$ cat config.mk
export PLATFORM = ihp-sg13g2
export DESIGN_NAME = mem_stage_flat
export DESIGN_NICKNAME = d
export VERILOG_FILES = /design/src/rtl/mem_stage_pkg.sv /design/src/rtl/mem_stage_if.sv /design/src/rtl/mem_align.sv /design/src/rtl/mem_stage.sv /design/src/flat_wrapper.sv
export SDC_FILE = /design/constraint.sdc
export NUM_CORES = 1
export LEC_CHECK = 0
export BUFFER_PORTS_ARGS = -buffer_cell sg13g2_buf_2
export CAP_MARGIN = 15
export CORE_MARGIN = 25
export CORE_UTILIZATION = 52
export DETAILED_ROUTE_END_ITERATION = 16
export GPL_TIMING_DRIVEN = 0
export MAX_ROUTING_LAYER = Metal4
export PLACE_DENSITY = 0.81
export SYNTH_ARGS = -nofsm -noshare
export SYNTH_HDL_FRONTEND = slang
export SYNTH_HIERARCHICAL = 1
export SYNTH_SLANG_ARGS = --single-unit
$ cat constraint.sdc
create_clock -name clk_i -period 2.48 [get_ports clk_i]
set_input_delay 0.372 -clock clk_i [delete_from_list [all_inputs] [get_ports clk_i]]
set_output_delay 0.372 -clock clk_i [all_outputs]
set_load 0.005 [all_outputs]
$ cat src/rtl/mem_stage_pkg.sv
// Shared constants for the memory stage: load/store funct3 codes, FSM encodings, byte-enable masks.
package mem_stage_pkg;

  localparam logic [2:0] LB  = 3'b000;
  localparam logic [2:0] LH  = 3'b001;
  localparam logic [2:0] LW  = 3'b010;
  localparam logic [2:0] LBU = 3'b100;
  localparam logic [2:0] LHU = 3'b101;

  localparam logic [2:0] SB  = 3'b000;
  localparam logic [2:0] SH  = 3'b001;
  localparam logic [2:0] SW  = 3'b010;

  localparam logic [0:0] MEM_IDLE = 1'b0;
  localparam logic [0:0] MEM_BUS  = 1'b1;

  localparam logic [3:0] BE_NONE = 4'b0000;
  localparam logic [3:0] BE_ALL  = 4'b1111;

endpackage

$ cat src/rtl/mem_stage_if.sv
// Data-bus req/ack interface between the memory stage (master) and the data memory (slave).
interface mem_stage_if #(
  parameter int DATA_WIDTH = 32
);
  logic                  req;
  logic                  we;
  logic [DATA_WIDTH-1:0] addr;
  logic [DATA_WIDTH-1:0] wdata;
  logic [3:0]            be;
  logic                  ack;
  logic [DATA_WIDTH-1:0] rdata;

  modport master (output req, we, addr, wdata, be, input ack, rdata);
  modport slave  (input req, we, addr, wdata, be, output ack, rdata);
endinterface

$ cat src/rtl/mem_align.sv
// Combinational byte-lane steering: store enables/replication, load select/extend, access error.
// Zero latency; no flow control of its own.
module mem_align
  import mem_stage_pkg::*;
#(
  parameter int DATA_WIDTH = 32
) (
  input  logic [2:0]            funct3,
  input  logic [1:0]            addr_lo,
  input  logic [DATA_WIDTH-1:0] store_data,
  input  logic [DATA_WIDTH-1:0] rdata,
  input  logic                  is_load,
  input  logic                  is_store,
  output logic [3:0]            be,
  output logic [DATA_WIDTH-1:0] wdata,
  output logic [DATA_WIDTH-1:0] load_data,
  output logic                  err
);

  logic [7:0]  byte_sel;
  logic [15:0] half_sel;
  logic        misaligned;
  logic        illegal;

  assign byte_sel = rdata[{addr_lo, 3'b000} +: 8];
  assign half_sel = addr_lo[1] ? rdata[31:16] : rdata[15:0];

  // Store codes share encodings with LB/LH/LW; LBU/LHU have no store counterpart.
  always_comb begin
    be         = BE_NONE;
    wdata      = store_data;
    load_data  = rdata;
    misaligned = 1'b0;
    illegal    = 1'b0;
    case (funct3)
      LB: begin
        load_data = {{24{byte_sel[7]}}, byte_sel};
        be        = 4'b0001 << addr_lo;
        wdata     = {4{store_data[7:0]}};
      end
      LH: begin
        load_data  = {{16{half_sel[15]}}, half_sel};
        be         = 4'b0011 << {addr_lo[1], 1'b0};
        wdata      = {2{store_data[15:0]}};
        misaligned = addr_lo[0];
      end
      LW: begin
        be         = BE_ALL;
        misaligned = |addr_lo;
      end
      LBU: begin
        load_data = {24'd0, byte_sel};
        illegal   = is_store;
      end
      LHU: begin
        load_data  = {16'd0, half_sel};
        misaligned = addr_lo[0];
        illegal    = is_store;
      end
      default: illegal = 1'b1;
    endcase
    if (is_load && is_store) illegal = 1'b1;
    err = (is_load | is_store) & (misaligned | illegal);
  end

endmodule

$ cat src/rtl/mem_stage.sv
// Memory pipeline stage: ALU results pass in 1 cycle; loads/stores run a req/ack bus access (2 cycles + waits).
// Holds upstream via stall_o while an access is being issued or awaits ack.
module mem_stage
  import mem_stage_pkg::*;
#(
  parameter int DATA_WIDTH  = 32,
  parameter int RADDR_WIDTH = 5
) (
  input  logic                   clk_i,
  input  logic                   rst_n_i,
  input  logic                   valid_i,
  input  logic [RADDR_WIDTH-1:0] reg_waddr_i,
  input  logic                   reg_we_i,
  input  logic [DATA_WIDTH-1:0]  reg_wdata_i,
  input  logic                   mem_re_i,
  input  logic                   mem_we_i,
  input  logic [2:0]             mem_funct3_i,
  input  logic [DATA_WIDTH-1:0]  mem_wdata_i,
  input  logic                   flush_i,
  output logic                   stall_o,
  output logic                   valid_o,
  output logic [RADDR_WIDTH-1:0] reg_waddr_o,
  output logic                   reg_we_o,
  output logic [DATA_WIDTH-1:0]  reg_wdata_o,
  output logic                   err_o,
  mem_stage_if.master            dbus
);

  logic [0:0] state;
  logic [2:0] q_funct3;
  logic [1:0] q_addr_lo;
  logic       q_re;
  logic       q_rwe;
  logic       flush_pend;

  logic                  in_bus;
  logic                  mem_op;
  logic                  aligned_op;
  logic [3:0]            al_be;
  logic [DATA_WIDTH-1:0] al_wdata;
  logic [DATA_WIDTH-1:0] al_load_data;
  logic                  al_err;

  assign in_bus     = (state == MEM_BUS);
  assign mem_op     = valid_i & (mem_re_i | mem_we_i);
  assign aligned_op = mem_op & ~al_err;
  assign stall_o    = (~in_bus & aligned_op & ~flush_i) | (in_bus & ~dbus.ack);

  // While a transaction is open the aligner formats the latched request, not the held inputs.
  mem_align #(.DATA_WIDTH(DATA_WIDTH)) u_align (
    .funct3     (in_bus ? q_funct3  : mem_funct3_i),
    .addr_lo    (in_bus ? q_addr_lo : reg_wdata_i[1:0]),
    .store_data (mem_wdata_i),
    .rdata      (dbus.rdata),
    .is_load    (in_bus ? q_re      : mem_re_i),
    .is_store   (in_bus ? dbus.we   : mem_we_i),
    .be         (al_be),
    .wdata      (al_wdata),
    .load_data  (al_load_data),
    .err        (al_err)
  );

  always_ff @(posedge clk_i or negedge rst_n_i) begin
    if (!rst_n_i) begin
      state       <= MEM_IDLE;
      q_funct3    <= 3'd0;
      q_addr_lo   <= 2'd0;
      q_re        <= 1'b0;
      q_rwe       <= 1'b0;
      flush_pend  <= 1'b0;
      valid_o     <= 1'b0;
      reg_waddr_o <= '0;
      reg_we_o    <= 1'b0;
      reg_wdata_o <= '0;
      err_o       <= 1'b0;
      dbus.req    <= 1'b0;
      dbus.we     <= 1'b0;
      dbus.addr   <= '0;
      dbus.wdata  <= '0;
      dbus.be     <= BE_NONE;
    end else begin
      case (state)
        MEM_IDLE: begin
          valid_o     <= 1'b0;
          err_o       <= 1'b0;
          reg_we_o    <= 1'b0;
          reg_waddr_o <= reg_waddr_i;
          reg_wdata_o <= reg_wdata_i;
          if (valid_i && !flush_i) begin
            if (!mem_op) begin
              valid_o  <= 1'b1;
              reg_we_o <= reg_we_i;
            end else if (al_err) begin
              valid_o <= 1'b1;
              err_o   <= 1'b1;
            end else begin
              dbus.req   <= 1'b1;
              dbus.we    <= mem_we_i;
              dbus.addr  <= {reg_wdata_i[DATA_WIDTH-1:2], 2'b00};
              dbus.wdata <= al_wdata;
              dbus.be    <= al_be;
              q_funct3   <= mem_funct3_i;
              q_addr_lo  <= reg_wdata_i[1:0];
              q_re       <= mem_re_i;
              q_rwe      <= reg_we_i;
              flush_pend <= 1'b0;
              state      <= MEM_BUS;
            end
          end
        end
        MEM_BUS: begin
          if (flush_i) flush_pend <= 1'b1;
          // A flushed access still completes on the bus; only its writeback is suppressed.
          if (dbus.ack) begin
            dbus.req    <= 1'b0;
            state       <= MEM_IDLE;
            valid_o     <= ~(flush_pend | flush_i);
            reg_we_o    <= q_re & q_rwe & ~(flush_pend | flush_i);
            reg_wdata_o <= al_load_data;
          end
        end
        default: state <= MEM_IDLE;
      endcase
    end
  end

endmodule
$ cat src/flat_wrapper.sv
// flat-port wrapper written by rule: the top's interface ports become plain ports
module mem_stage_flat import mem_stage_pkg::*;
#(
  parameter int DATA_WIDTH  = 32,
  parameter int RADDR_WIDTH = 5
)
  (clk_i, rst_n_i, valid_i, reg_waddr_i, reg_we_i, reg_wdata_i, mem_re_i, mem_we_i, mem_funct3_i, mem_wdata_i, flush_i, stall_o, valid_o, reg_waddr_o, reg_we_o, reg_wdata_o, err_o, dbus_req, dbus_we, dbus_addr, dbus_wdata, dbus_be, dbus_ack, dbus_rdata);
  mem_stage_if #(.DATA_WIDTH(DATA_WIDTH)) dbus_i ();
  input  logic clk_i;
  input  logic rst_n_i;
  input  logic valid_i;
  input  logic [RADDR_WIDTH-1:0] reg_waddr_i;
  input  logic reg_we_i;
  input  logic [DATA_WIDTH-1:0] reg_wdata_i;
  input  logic mem_re_i;
  input  logic mem_we_i;
  input  logic [2:0] mem_funct3_i;
  input  logic [DATA_WIDTH-1:0] mem_wdata_i;
  input  logic flush_i;
  output logic stall_o;
  output logic valid_o;
  output logic [RADDR_WIDTH-1:0] reg_waddr_o;
  output logic reg_we_o;
  output logic [DATA_WIDTH-1:0] reg_wdata_o;
  output logic err_o;
  output wire logic [$bits(dbus_i.req)-1:0] dbus_req;
  output wire logic [$bits(dbus_i.we)-1:0] dbus_we;
  output wire logic [$bits(dbus_i.addr)-1:0] dbus_addr;
  output wire logic [$bits(dbus_i.wdata)-1:0] dbus_wdata;
  output wire logic [$bits(dbus_i.be)-1:0] dbus_be;
  input wire logic [$bits(dbus_i.ack)-1:0] dbus_ack;
  input wire logic [$bits(dbus_i.rdata)-1:0] dbus_rdata;
  assign dbus_req = dbus_i.req;
  assign dbus_we = dbus_i.we;
  assign dbus_addr = dbus_i.addr;
  assign dbus_wdata = dbus_i.wdata;
  assign dbus_be = dbus_i.be;
  assign dbus_i.ack = dbus_ack;
  assign dbus_i.rdata = dbus_rdata;
  mem_stage #(.DATA_WIDTH(DATA_WIDTH), .RADDR_WIDTH(RADDR_WIDTH)) u_core (.clk_i(clk_i), .rst_n_i(rst_n_i), .valid_i(valid_i), .reg_waddr_i(reg_waddr_i), .reg_we_i(reg_we_i), .reg_wdata_i(reg_wdata_i), .mem_re_i(mem_re_i), .mem_we_i(mem_we_i), .mem_funct3_i(mem_funct3_i), .mem_wdata_i(mem_wdata_i), .flush_i(flush_i), .stall_o(stall_o), .valid_o(valid_o), .reg_waddr_o(reg_waddr_o), .reg_we_o(reg_we_o), .reg_wdata_o(reg_wdata_o), .err_o(err_o), .dbus(dbus_i));
endmodule
==> flow_metrics.env, run 1 <==
export IMPL_avgRoutedWirePerCell_um=35.4
export IMPL_critPathMaxFanout=8
export IMPL_post_route_period_util_pct=95.3
export IMPL_antenna_found_initial=0
export IMPL_grt_max_degree=17
export IMPL_clk_pin_slew_ps=20
export IMPL_switching_share_pct=21.9
export IMPL_grt_pass1_wl_um=47400
export IMPL_hold_path_depth=3
export IMPL_skew_ps=20.7
export IMPL_synth_top_area_share_pct=52.2
export IMPL_ys_types=26
export IMPL_drc=0
export IMPL_grt_ovfl_total=0
export IMPL_drv_fanout=1
export IMPL_drt_total_wl_um=32400
export IMPL_finalSetupTns_ps=0
export IMPL_dp_hpwl_um=25600
export IMPL_die_area_um2=38200
export IMPL_drtPass1Iterations=5
export IMPL_rsz0062_at_grt="false"
export IMPL_routedLengthmetal2_um=16900
export IMPL_syn_to_final_growth_pct=38.8
export IMPL_place_ws_ps=-1250
export IMPL_dp_cells=846
export IMPL_tightest_slew_ps=307
export IMPL_holdWs_ps=183
export IMPL_p_sw_w=0.00181
export IMPL_finalNonFillerCells=915
export IMPL_synthXorXnorAreaFrac_pct=0
export IMPL_power_leakage_nw=497
export IMPL_slew_headroom_pct=87.8
export IMPL_p_per_area_nw_per_um2=542
export IMPL_worst_slack_ps=118
export IMPL_min_period_ps=2360
export IMPL_max_freq_mhz=423
export IMPL_metal3_length_um=13300
export IMPL_ios=223
export IMPL_whs_endpoint="u_core/reg_wdata_o[26]"
export IMPL_critical_path_arrival_ps=2610
export IMPL_port_buffers=219
export IMPL_root_buffer="buf_8"
export IMPL_min_path_type="input pin to flip-flop"
export IMPL_hold_viol=0
export IMPL_startpoint="u_core/in_bus"
export IMPL_start_util_pct=52.9
export IMPL_numCtsBuffers=49
export IMPL_num_tap_cells=0
export IMPL_cts_max_level=5
export IMPL_startpoint_type="flip-flop"
export IMPL_cts_sinks=117
export IMPL_placed_area_um2=13400
export IMPL_synth_area_leaders="dfrbpq_1 52%, mux2_1 17%, a21oi_1 7.3%, nor2_1 3.2%, and2_1 2.9%"
export IMPL_die_h_um=195
export IMPL_setup_viol=0
export IMPL_criticalPathCategory="flip-flop to flip-flop"
export IMPL_wl_metal4_um=2170
export IMPL_netlist_area_um2=11000
export IMPL_ys_warn_count=5
export IMPL_r2r_end="u_core/reg_wdata_o[20]"
export IMPL_end_kind="flip-flop"
export IMPL_synth_top_area_cell="dfrbpq_1"
export IMPL_hold_start="reg_wdata_i[26]"
export IMPL_netlist_instances=569
export IMPL_clk_path_buf_depth=3
export IMPL_combPwrFrac_pct=22.0
export IMPL_rr_worst_depth=16
export IMPL_violations="fanout limit"
export IMPL_seq_power_share_pct=45.5
export IMPL_yosysSeqAreaShare_pct=52.2
export IMPL_via_per_inst=6.33
export IMPL_cellInternalPower_w=0.00645
export IMPL_vias=5796
export IMPL_final_max_slew_viol_count=0
export IMPL_grt_pass1_vias=5959
export IMPL_n_antenna_cell=0
export IMPL_regArea_um2=5730
export IMPL_synth_compound_area_share_pct=11.6
export IMPL_clock_power_share_pct=32.5
export IMPL_r2r_setup_slack_ps=120
export IMPL_cts_tree="done"
export IMPL_reg2reg_from="u_core/in_bus"
export IMPL_clock_latency_ps=380
export IMPL_drt_iter0_drc=441
export IMPL_status="finished with violations"
export IMPL_finalInstanceArea_um2=15200
export IMPL_max_cap_viol_count=0
export IMPL_nFillCells=860
export IMPL_die_w_um=195
export IMPL_finalNetCount=1018
export IMPL_gp_congestion=0.680
export IMPL_ir_worst_vdd_mv=6.88
export IMPL_muxShareOfSynthArea_pct=18.6
export IMPL_synth_comb_area_leader="multiplexers"
export IMPL_syn_avg_cell_area_um2=19.3
export IMPL_layout_drive_gt1_share_pct=34.3
export IMPL_core_region_area_um2=20800
export IMPL_ys_ff_latch=117
export IMPL_grt_usage_pct=15.5
export IMPL_final_antenna_net_count=0
export IMPL_highest_layer="Metal4"
export IMPL_multiInputGateArea_um2=4430
export IMPL_required_ps=2730
export IMPL_synth_simple_area_share_pct=9.86
export IMPL_num_rows=38
export IMPL_cts_hold_fix_buffers=0
[power groups by stage]
stage / Clock, W / Combinational, W / Sequential (W)
CTS: 0.00270 / 0.00185 / 0.00376
global route: 0.00280 / 0.00197 / 0.00381
global placement: 0 / 0.00164 / 0.00373
finish: 0.00269 / 0.00182 / 0.00376
floorplan: 0 / 0.000836 / 0.00372
detailed placement: 0 / 0.00174 / 0.00376
[state kept, by name, summed over array words and instances, names as in the netlist]
register / flops
u_core/dbus.wdata: 32
u_core/valid_o: 1
u_core/dbus.we: 1
u_core/dbus.req: 1
u_core/reg_we_o: 1
u_core/q_addr_lo: 2
u_core/flush_pend: 1
u_core/in_bus: 1
u_core/q_funct3: 3
u_core/dbus.be: 4
u_core/q_re: 1
u_core/q_rwe: 1
u_core/reg_wdata_o: 32
u_core/err_o: 1
u_core/dbus.addr: 30
u_core/reg_waddr_o: 5
[Yosys cell counts, drive strengths merged]
| cell | instances |
|---|---|
| a22oi | 16 |
| nand2 | 19 |
| tielo | 1 |
| nor3 | 2 |
| nand3 | 5 |
| nor4 | 1 |
| mux4 | 1 |
| inv | 21 |
| nor2b | 12 |
| a21o | 2 |
| o21ai | 31 |
| buf | 52 |
| nand2b | 4 |
| mux2 | 110 |
| dfrbpq | 117 |
| and2 | 35 |
| nor2 | 51 |
| or2 | 1 |
| a21oi | 88 |
[worst max path at each step]
stage / to
after global placement: stall_o
final: u_core/reg_wdata_o[20]
after CTS: stall_o
after floorplan: stall_o
after detailed placement: stall_o
after global routing: u_core/reg_wdata_o[28]
[layout by cell type, fill, tap and decap left out, types with 2 or more instances in the layout]
cell type / count
nand2b_1: 4
tielo: 2
inv_1: 31
nor2_1: 47
nand3_1: 5
a21o_1: 2
buf_8: 46
buf_1: 91
and2_1: 35
mux2_2: 8
nor2_2: 4
mux2_1: 102
nor3_2: 2
a22oi_1: 16
nand2_1: 18
buf_2: 223
o21ai_1: 31
dfrbpq_1: 116
a21oi_1: 87
buf_16: 24
nor2b_1: 12
buf_4: 2
[worst max-delay path, cell delays in order (launching register included)]
cell and delay, ps:
dfrbpq_2 230, buf_4 130, buf_4 120, mux2_1 190
buf_8 100, nor3_2 110, buf_8 100, buf_1 260
nand2_2 230, and2_1 140, buf_8 90, buf_16 70
buf_1 130, o21ai_1 80, and2_1 120, a21oi_1 40
a21oi_1 80
[cell type report]
cell class,instances,area share (%)
multi-input cells,378,29.1
clock inverters,11,0.393
tie cells,2,0.0952
inverters,21,0.762
repair buffers,290,17.6
plain buffers,47,4.63
flip-flops and latches,117,37.6
clock buffers,49,9.87
[per-stage QoR]
stage	util, %	total power (W)
final	73.4	0.00826
after global placement	62.5	0.00538
after detailed placement	64.5	0.00550
after floorplan	-	0.00456
after global routing	73.4	0.00858
after CTS	73.8	0.00830
[timing repair]
item / in CTS / in global routing
pin swaps: 3 / 3
setup buffers: 12 / 3
gates resized for setup: 45 / 1
endpoints found under the setup margin: 95 / 2
[cell families (layout without fill, tap and decap cells)]
kind of cell	after synthesis	after routing
mux	111	111
simple gates	130	130
buf+inv	73	418
compound gates	137	137
flops	117	117
other cells	1	2
[layer usage]
metal | global-route usage (%) | up-vias
Metal3 | 16.4 | 269
Metal2 | 28.9 | 2791
Metal5 | - | -
Metal1 | - | 2736
Metal4 | 0.755 | 0
No activity file was read; power rests on OpenSTA's default activity.
==> inputs of run 2 (changes only) <==
--- a/config.mk
+++ b/config.mk
@@ -7,8 +7,10 @@
 export LEC_CHECK = 0
 export BUFFER_PORTS_ARGS = -buffer_cell sg13g2_buf_2
 export CAP_MARGIN = 15
+export CELL_PAD_IN_SITES_DETAIL_PLACEMENT = 1
+export CELL_PAD_IN_SITES_GLOBAL_PLACEMENT = 1
 export CORE_MARGIN = 25
-export CORE_UTILIZATION = 52
+export CORE_UTILIZATION = 41
 export DETAILED_ROUTE_END_ITERATION = 16
 export GPL_TIMING_DRIVEN = 0
 export MAX_ROUTING_LAYER = Metal4
==> run 2 against run 1 <==
Net effect:
- the flow still finishes with violations (fanout limit)
- clock-buffer cell count unchanged
- clock power about the same
- maximum frequency up 0.65%
- global-route usage down 0.73 points
- via count down 1.1%
- clock skew down 17 ps
- wire length up 12%
- die area up 20%
- critical path type is now flip-flop to output pin
==> flow_metrics.env, run 2 (synthesized netlist as in run 1, its figures left out) <==
export IMPL_slew_headroom_pct=87.6
export IMPL_grt_pass1_wl_um=52900
export IMPL_hold_viol=0
export IMPL_drv_fanout=1
export IMPL_port_buffers=219
export IMPL_violations="fanout limit"
export IMPL_cts_max_level=5
export IMPL_power_leakage_nw=709
export IMPL_die_w_um=214
export IMPL_num_tap_cells=0
export IMPL_holdWs_ps=185
export IMPL_max_freq_mhz=426
export IMPL_drc=0
export IMPL_min_period_ps=2350
export IMPL_avgRoutedWirePerCell_um=39.3
export IMPL_root_buffer="buf_8"
export IMPL_status="finished with violations"
export IMPL_max_cap_viol_count=0
export IMPL_required_ps=2110
export IMPL_core_region_area_um2=25900
export IMPL_end_kind="output pin"
export IMPL_layout_drive_gt1_share_pct=34.0
export IMPL_ir_worst_vdd_mv=9.24
export IMPL_final_max_slew_viol_count=0
export IMPL_startpoint_type="flip-flop"
export IMPL_ios=223
export IMPL_syn_to_final_growth_pct=39.4
export IMPL_post_route_period_util_pct=94.6
export IMPL_skew_ps=3.72
export IMPL_critPathMaxFanout=8
export IMPL_final_cell_mix="224 x buf_2, 116 x dfrbpq_1, 102 x mux2_1, 102 x buf_1, 87 x a21oi_1"
export IMPL_die_h_um=214
export IMPL_drt_total_wl_um=36400
export IMPL_antenna_found_initial=0
export IMPL_via_per_inst=6.19
export IMPL_num_rows=42
export IMPL_criticalPathCategory="flip-flop to output pin"
export IMPL_n_antenna_cell=0
export IMPL_top_regs="u_core/dbus.wdata (32), u_core/reg_wdata_o (32), u_core/dbus.addr (30)"
export IMPL_numCtsBuffers=49
export IMPL_grt_ovfl_total=0
export IMPL_grt_usage_pct=14.7
export IMPL_final_antenna_net_count=0
export IMPL_finalInstanceArea_um2=15300
export IMPL_die_area_um2=45700
export IMPL_clk_path_buf_depth=3
export IMPL_finalNetCount=1030
export IMPL_placed_area_um2=13400
export IMPL_grt_max_degree=17
export IMPL_cts_sinks=117
export IMPL_min_path_type="input pin to flip-flop"
export IMPL_cts_tree="done"
export IMPL_drt_iter0_drc=314
export IMPL_dp_hpwl_um=28300
export IMPL_drtPass1Iterations=4
export IMPL_gp_congestion=0.682
export IMPL_setup_viol=0
export IMPL_clk_pin_slew_ps=20
export IMPL_clock_latency_ps=370
export IMPL_finalSetupTns_ps=0
export IMPL_vias=5734
export IMPL_tightest_slew_ps=310
export IMPL_critical_path_arrival_ps=1980
export IMPL_p_per_area_nw_per_um2=543
export IMPL_layout_commonest_cell="buf_2"
export IMPL_start_util_pct=42.4
export IMPL_grt_pass1_vias=6433
-- run 2: repair_timing --
item | CTS | global route
setup buffers | 33 | 5
hold buffers | 0 | 0
endpoints found under the setup margin | 95 | 36
pin swaps | 3 | 4
hold endpoints to repair | 0 | 0
resized for setup | 45 | 6
-- run 2: final cells by class --
cell class              instances  area [um2]
plain buffers                  47         715
fillers                      1642       10600
clock buffers                  49        1500
clock inverters                11        59.9
flip-flops and latches        117        5730
repair buffers                302        2730
multi-input cells             378        4430
tie cells                       2        14.5
inverters                      21         116
-- run 2: report_power, final --
part	switching (W)	internal (W)	total [W]
combinational	0.000827	0.00103	0.00186
clock	0.000776	0.00192	0.00270
sequential	0.000259	0.00350	0.00376
total	0.00186	0.00646	0.00832
-- run 2: worst max-delay path: stages (launching register included) --
cell and delay, ps:
dfrbpq_2 250, buf_8 110, mux2_2 220, buf_8 110
buf_8 80, buf_8 80, a22oi_1 100, a21oi_2 100
nor2_2 80, and2_1 110, buf_8 90, buf_16 70
buf_16 60, nand2b_1 70, buf_2 90
-- run 2: metal layers --
layer / GRT usage (%) / vias to the layer above / wire length, um
Metal5: - / - / 0
Metal4: 1.02 / 0 / 1260
Metal3: 15.7 / 123 / 15000
Metal2: 27.2 / 2843 / 20200
Metal1: - / 2768 / -
-- run 2: per-stage QoR --
stage               util, %  instances  setup slack (ps)  total power (W)
CTS                    59.7        934             -34.2          0.00837
global placement       50.1        789              -153          0.00540
detailed placement     51.7        846             -1350          0.00553
finish                 59.1        927               133          0.00832
floorplan                 -        570               309          0.00456
global route           59.1        927             -2.14          0.00866
-- run 2: worst paths after layout --
path / end / startpoint / slack, ps / depth (start not counted)
max in group asynchronous: u_core/reg_wdata_o[5] / rst_n_i / 1320 / 5
max: stall_o / u_core/in_bus / 130 / 14
min in group asynchronous: u_core/dbus.wdata[7] / rst_n_i / 380 / 2
min: u_core/reg_wdata_o[12] / reg_wdata_i[12] / 180 / 3
max reg2reg: u_core/dbus.addr[17] / u_core/in_bus / 150 / 15
min reg2reg: u_core/flush_pend / u_core/flush_pend / 290 / 2
==> inputs of run 3 (changes only) <==
--- a/config.mk
+++ b/config.mk
@@ -5,16 +5,17 @@
 export SDC_FILE = /design/constraint.sdc
 export NUM_CORES = 1
 export LEC_CHECK = 0
+export ABC_AREA = 1
 export BUFFER_PORTS_ARGS = -buffer_cell sg13g2_buf_2
 export CAP_MARGIN = 15
 export CELL_PAD_IN_SITES_DETAIL_PLACEMENT = 1
 export CELL_PAD_IN_SITES_GLOBAL_PLACEMENT = 1
 export CORE_MARGIN = 25
-export CORE_UTILIZATION = 41
+export CORE_UTILIZATION = 39
 export DETAILED_ROUTE_END_ITERATION = 16
 export GPL_TIMING_DRIVEN = 0
 export MAX_ROUTING_LAYER = Metal4
-export PLACE_DENSITY = 0.81
+export PLACE_DENSITY_LB_ADDON = 0.1
 export SYNTH_ARGS = -nofsm -noshare
 export SYNTH_HDL_FRONTEND = slang
 export SYNTH_HIERARCHICAL = 1
==> constraint.sdc (replaced) <==
create_clock -name clk_i -period 2.4 [get_ports clk_i]
set_input_delay 0.36 -clock clk_i [delete_from_list [all_inputs] [get_ports clk_i]]
set_output_delay 0.36 -clock clk_i [all_outputs]
set_load 0.005 [all_outputs]
==> run 3 against run 2 <==
Net effect:
- the flow finishes with violations (fanout limit, setup timing)
- critical path depth up 4
- clock power rose by 5%
- core utilization fell by 2.1 points
- sequential power up 3%
- critical endpoint unchanged
==> flow_metrics.env, run 3 <==
export IMPL_grt_ovfl_total=0
export IMPL_final_cell_mix="245 x nand2_1, 238 x buf_2, 138 x buf_1, 126 x inv_1, 116 x dfrbpq_1"
export IMPL_post_route_period_util_pct=101
export IMPL_critPathMaxFanout=3
export IMPL_finalNetCount=1292
export IMPL_syn_to_final_growth_pct=43.0
export IMPL_vias=6713
export IMPL_n_antenna_cell=0
export IMPL_drt_iter0_drc=376
export IMPL_avgRoutedWirePerCell_um=34.1
export IMPL_core_region_area_um2=28100
export IMPL_numCtsBuffers=49
export IMPL_critical_path_arrival_ps=2060
export IMPL_clock_power_share_pct=33.0
export IMPL_path_common_cell="buf_16"
export IMPL_synthXorXnorAreaFrac_pct=0
export IMPL_syn_avg_cell_area_um2=14.4
export IMPL_ys_warn_count=5
export IMPL_die_area_um2=48100
export IMPL_grt_usage_pct=15.7
export IMPL_synth_top_area_share_pct=51.2
export IMPL_hold_viol=0
export IMPL_netlist_area_um2=11200
export IMPL_rsz0062_at_grt="true"
export IMPL_num_tap_cells=0
export IMPL_cp_slowest_cell="dfrbpq_2"
export IMPL_num_rows=44
export IMPL_cp_num_buf_inv=9
export IMPL_crit_chain="inv_4 > buf_16 > buf_16 > nand2_2 > o21ai_1 > buf_2 > inv_2 > nand4_1 > nand2_1 > a21oi_2 > nand2b_2 > nor2_2 > buf_1 > nand2_2 > buf_16 > buf_16 > nand2_2 > buf_2"
export IMPL_p_per_area_nw_per_um2=537
export IMPL_cts_sinks=117
export IMPL_cts_tree="done"
export IMPL_min_period_ps=2420
export IMPL_min_path_type="input pin to flip-flop"
export IMPL_setup_viol=1
export IMPL_criticalPathCategory="flip-flop to output pin"
export IMPL_drtPass1Iterations=4
export IMPL_end_kind="output pin"
export IMPL_synth_compound_area_share_pct=10.7
export IMPL_die_w_um=219
export IMPL_required_ps=2040
export IMPL_top_regs="u_core/dbus.wdata (32), u_core/reg_wdata_o (32), u_core/dbus.addr (30)"
export IMPL_finish_utilization_pct=57.0
export IMPL_synth_simple_area_share_pct=23.6
export IMPL_grt_busiest_layer="Metal2"
export IMPL_drv_fanout=1
export IMPL_combPwrFrac_pct=22.1
export IMPL_clk_path_buf_depth=3
export IMPL_startpoint_type="flip-flop"
export IMPL_power_leakage_nw=753
export IMPL_layout_commonest_cell="nand2_1"
export IMPL_die_h_um=219
export IMPL_yosysSeqAreaShare_pct=51.2
export IMPL_nFillCells=1988
export IMPL_port_buffers=220
export IMPL_slowest_delay_ps=220
export IMPL_max_cap_viol_count=0
export IMPL_gp_congestion=0.709
export IMPL_drc=0
export IMPL_drt_total_wl_um=40500
export IMPL_ir_worst_vdd_mv=13.2
export IMPL_grtUsagemetal4_pct=0.851
export IMPL_grt_max_degree=17
export IMPL_grt_pass1_vias=7527
export IMPL_start_util_pct=39.8
export IMPL_synth_ff_type="dfrbpq_1"
export IMPL_netlist_instances=778
export IMPL_p_sw_w=0.00213
export IMPL_synth_most_common_cell="nand2_1"
export IMPL_status="finished with violations"
export IMPL_synth_area_leaders="dfrbpq_1 51%, nand2_1 16%, o21ai_1 8.4%, inv_1 5.8%, nand3_1 5.0%"
export IMPL_synth_top_area_cell="dfrbpq_1"
export IMPL_cellInternalPower_w=0.00648
export IMPL_clk_pin_slew_ps=30
export IMPL_muxShareOfSynthArea_pct=2.92
export IMPL_cpLargestDelayFamily="buffers and inverters"
export IMPL_clock_latency_ps=380
export IMPL_final_antenna_net_count=0
export IMPL_synth_comb_area_leader="simple AND/OR/NAND/NOR gates"
export IMPL_root_buffer="buf_8"
export IMPL_ios=223
export IMPL_switching_share_pct=24.7
export IMPL_tightest_slew_ps=399
export IMPL_synth_commonest_cells="251 x nand2_1, 119 x inv_1, 117 x dfrbpq_1"
export IMPL_ys_types=24
export IMPL_seq_power_share_pct=44.9
export IMPL_place_ws_ps=-1010
export IMPL_violations="fanout limit, setup timing"
export IMPL_skew_ps=8.85
export IMPL_final_max_slew_viol_count=0
export IMPL_grt_use_metal3_pct=17.6
export IMPL_grt_pass1_wl_um=59400
export IMPL_antenna_found_initial=0
export IMPL_metal2_usage_pct=28.1
export IMPL_slew_headroom_pct=84.1
export IMPL_cts_hold_fix_buffers=0
export IMPL_via_per_inst=5.65
export IMPL_dp_hpwl_um=29300
export IMPL_cts_max_level=5
export IMPL_p_total_w=0.00861
export IMPL_worst_slack_ps=-17.5
export IMPL_ys_ff_latch=117
export IMPL_max_freq_mhz=414
export IMPL_layout_drive_gt1_share_pct=28.4
[run 3: cell types whose count changed in the layout (fill, tap and decap cells not counted), moves of 14 or more]
cell	before	now
inv_1	31	126
nor2_1	47	8
o21ai_1	31	104
nand3_1	5	62
nand2_1	18	245
and2_1	35	1
buf_2	224	238
mux2_1	102	16
a21oi_1	87	8
buf_1	102	138
[run 3: repair_timing]
action / CTS / global route
endpoints found under the hold margin: 0 / 0
setup endpoints to repair: 91 / 93
resized for setup: 52 / 14
pin swaps: 9 / 7
setup buffers: 110 / 10
[run 3: power by group through the flow]
stage                     Combinational [W]  Clock [W]  Sequential [W]
final                               0.00190    0.00284         0.00386
after global routing                0.00213    0.00296         0.00391
after CTS                           0.00191    0.00282         0.00384
after detailed placement            0.00171          0         0.00385
after global placement              0.00163          0         0.00384
after floorplan                    0.000731          0         0.00383
[run 3: worst paths after layout]
kind                                 startpoint                     to  slack, ps  cells past startpoint
min in group asynchronous               rst_n_i  u_core/reg_waddr_o[4]        380                      2
setup reg to reg                  u_core/in_bus   u_core/dbus.addr[18]        170                     19
hold / removal                  reg_wdata_i[16]   u_core/dbus.addr[16]        170                      3
setup / recovery                  u_core/in_bus                stall_o        -20                     18
max in group asynchronous               rst_n_i  u_core/dbus.wdata[17]       1270                      5
hold reg to reg            u_core/dbus.addr[21]   u_core/dbus.addr[21]        290                      2
[run 3: cell families after synthesis]
group           after synthesis
simple gates                341
buf+inv                     172
compound gates              129
other cells                   1
flops                       117
mux                          18
[run 3: through the flow]
stage                     hold WS (ps)  TNS (ps)  instances  area [um2]
after floorplan                    262         0        779       11200
after global placement             276     -75.4        999       13200
after detailed placement           280    -44690       1060       13600
after CTS                          149     -92.2       1225       16300
after global routing               146      -203       1189       16000
final                              171     -17.5       1189       16000
[run 3: area by class of cell]
| type | count | area (um2) | share of cell area [%] |
|---|---|---|---|
| clock inverters | 11 | 59.9 | 0.374 |
| inverters | 121 | 684 | 4.27 |
| flip-flops and latches | 117 | 5730 | 35.8 |
| tie cells | 2 | 14.5 | 0.0906 |
| plain buffers | 49 | 679 | 4.24 |
| multi-input cells | 488 | 4210 | 26.3 |
| clock buffers | 49 | 1500 | 9.39 |
| repair buffers | 352 | 3130 | 19.5 |
[run 3: metal layers]
| layer | share of wire, % | routed length [um] |
|---|---|---|
| Metal5 | 0 | 0 |
| Metal4 | 3.4 | 1380 |
| Metal3 | 44 | 17900 |
| Metal2 | 52 | 21200 |
[run 3: tightest hold or removal path, stage by stage]
cell     delay (ps)
buf_2            60
inv_1            30
o21ai_1          50
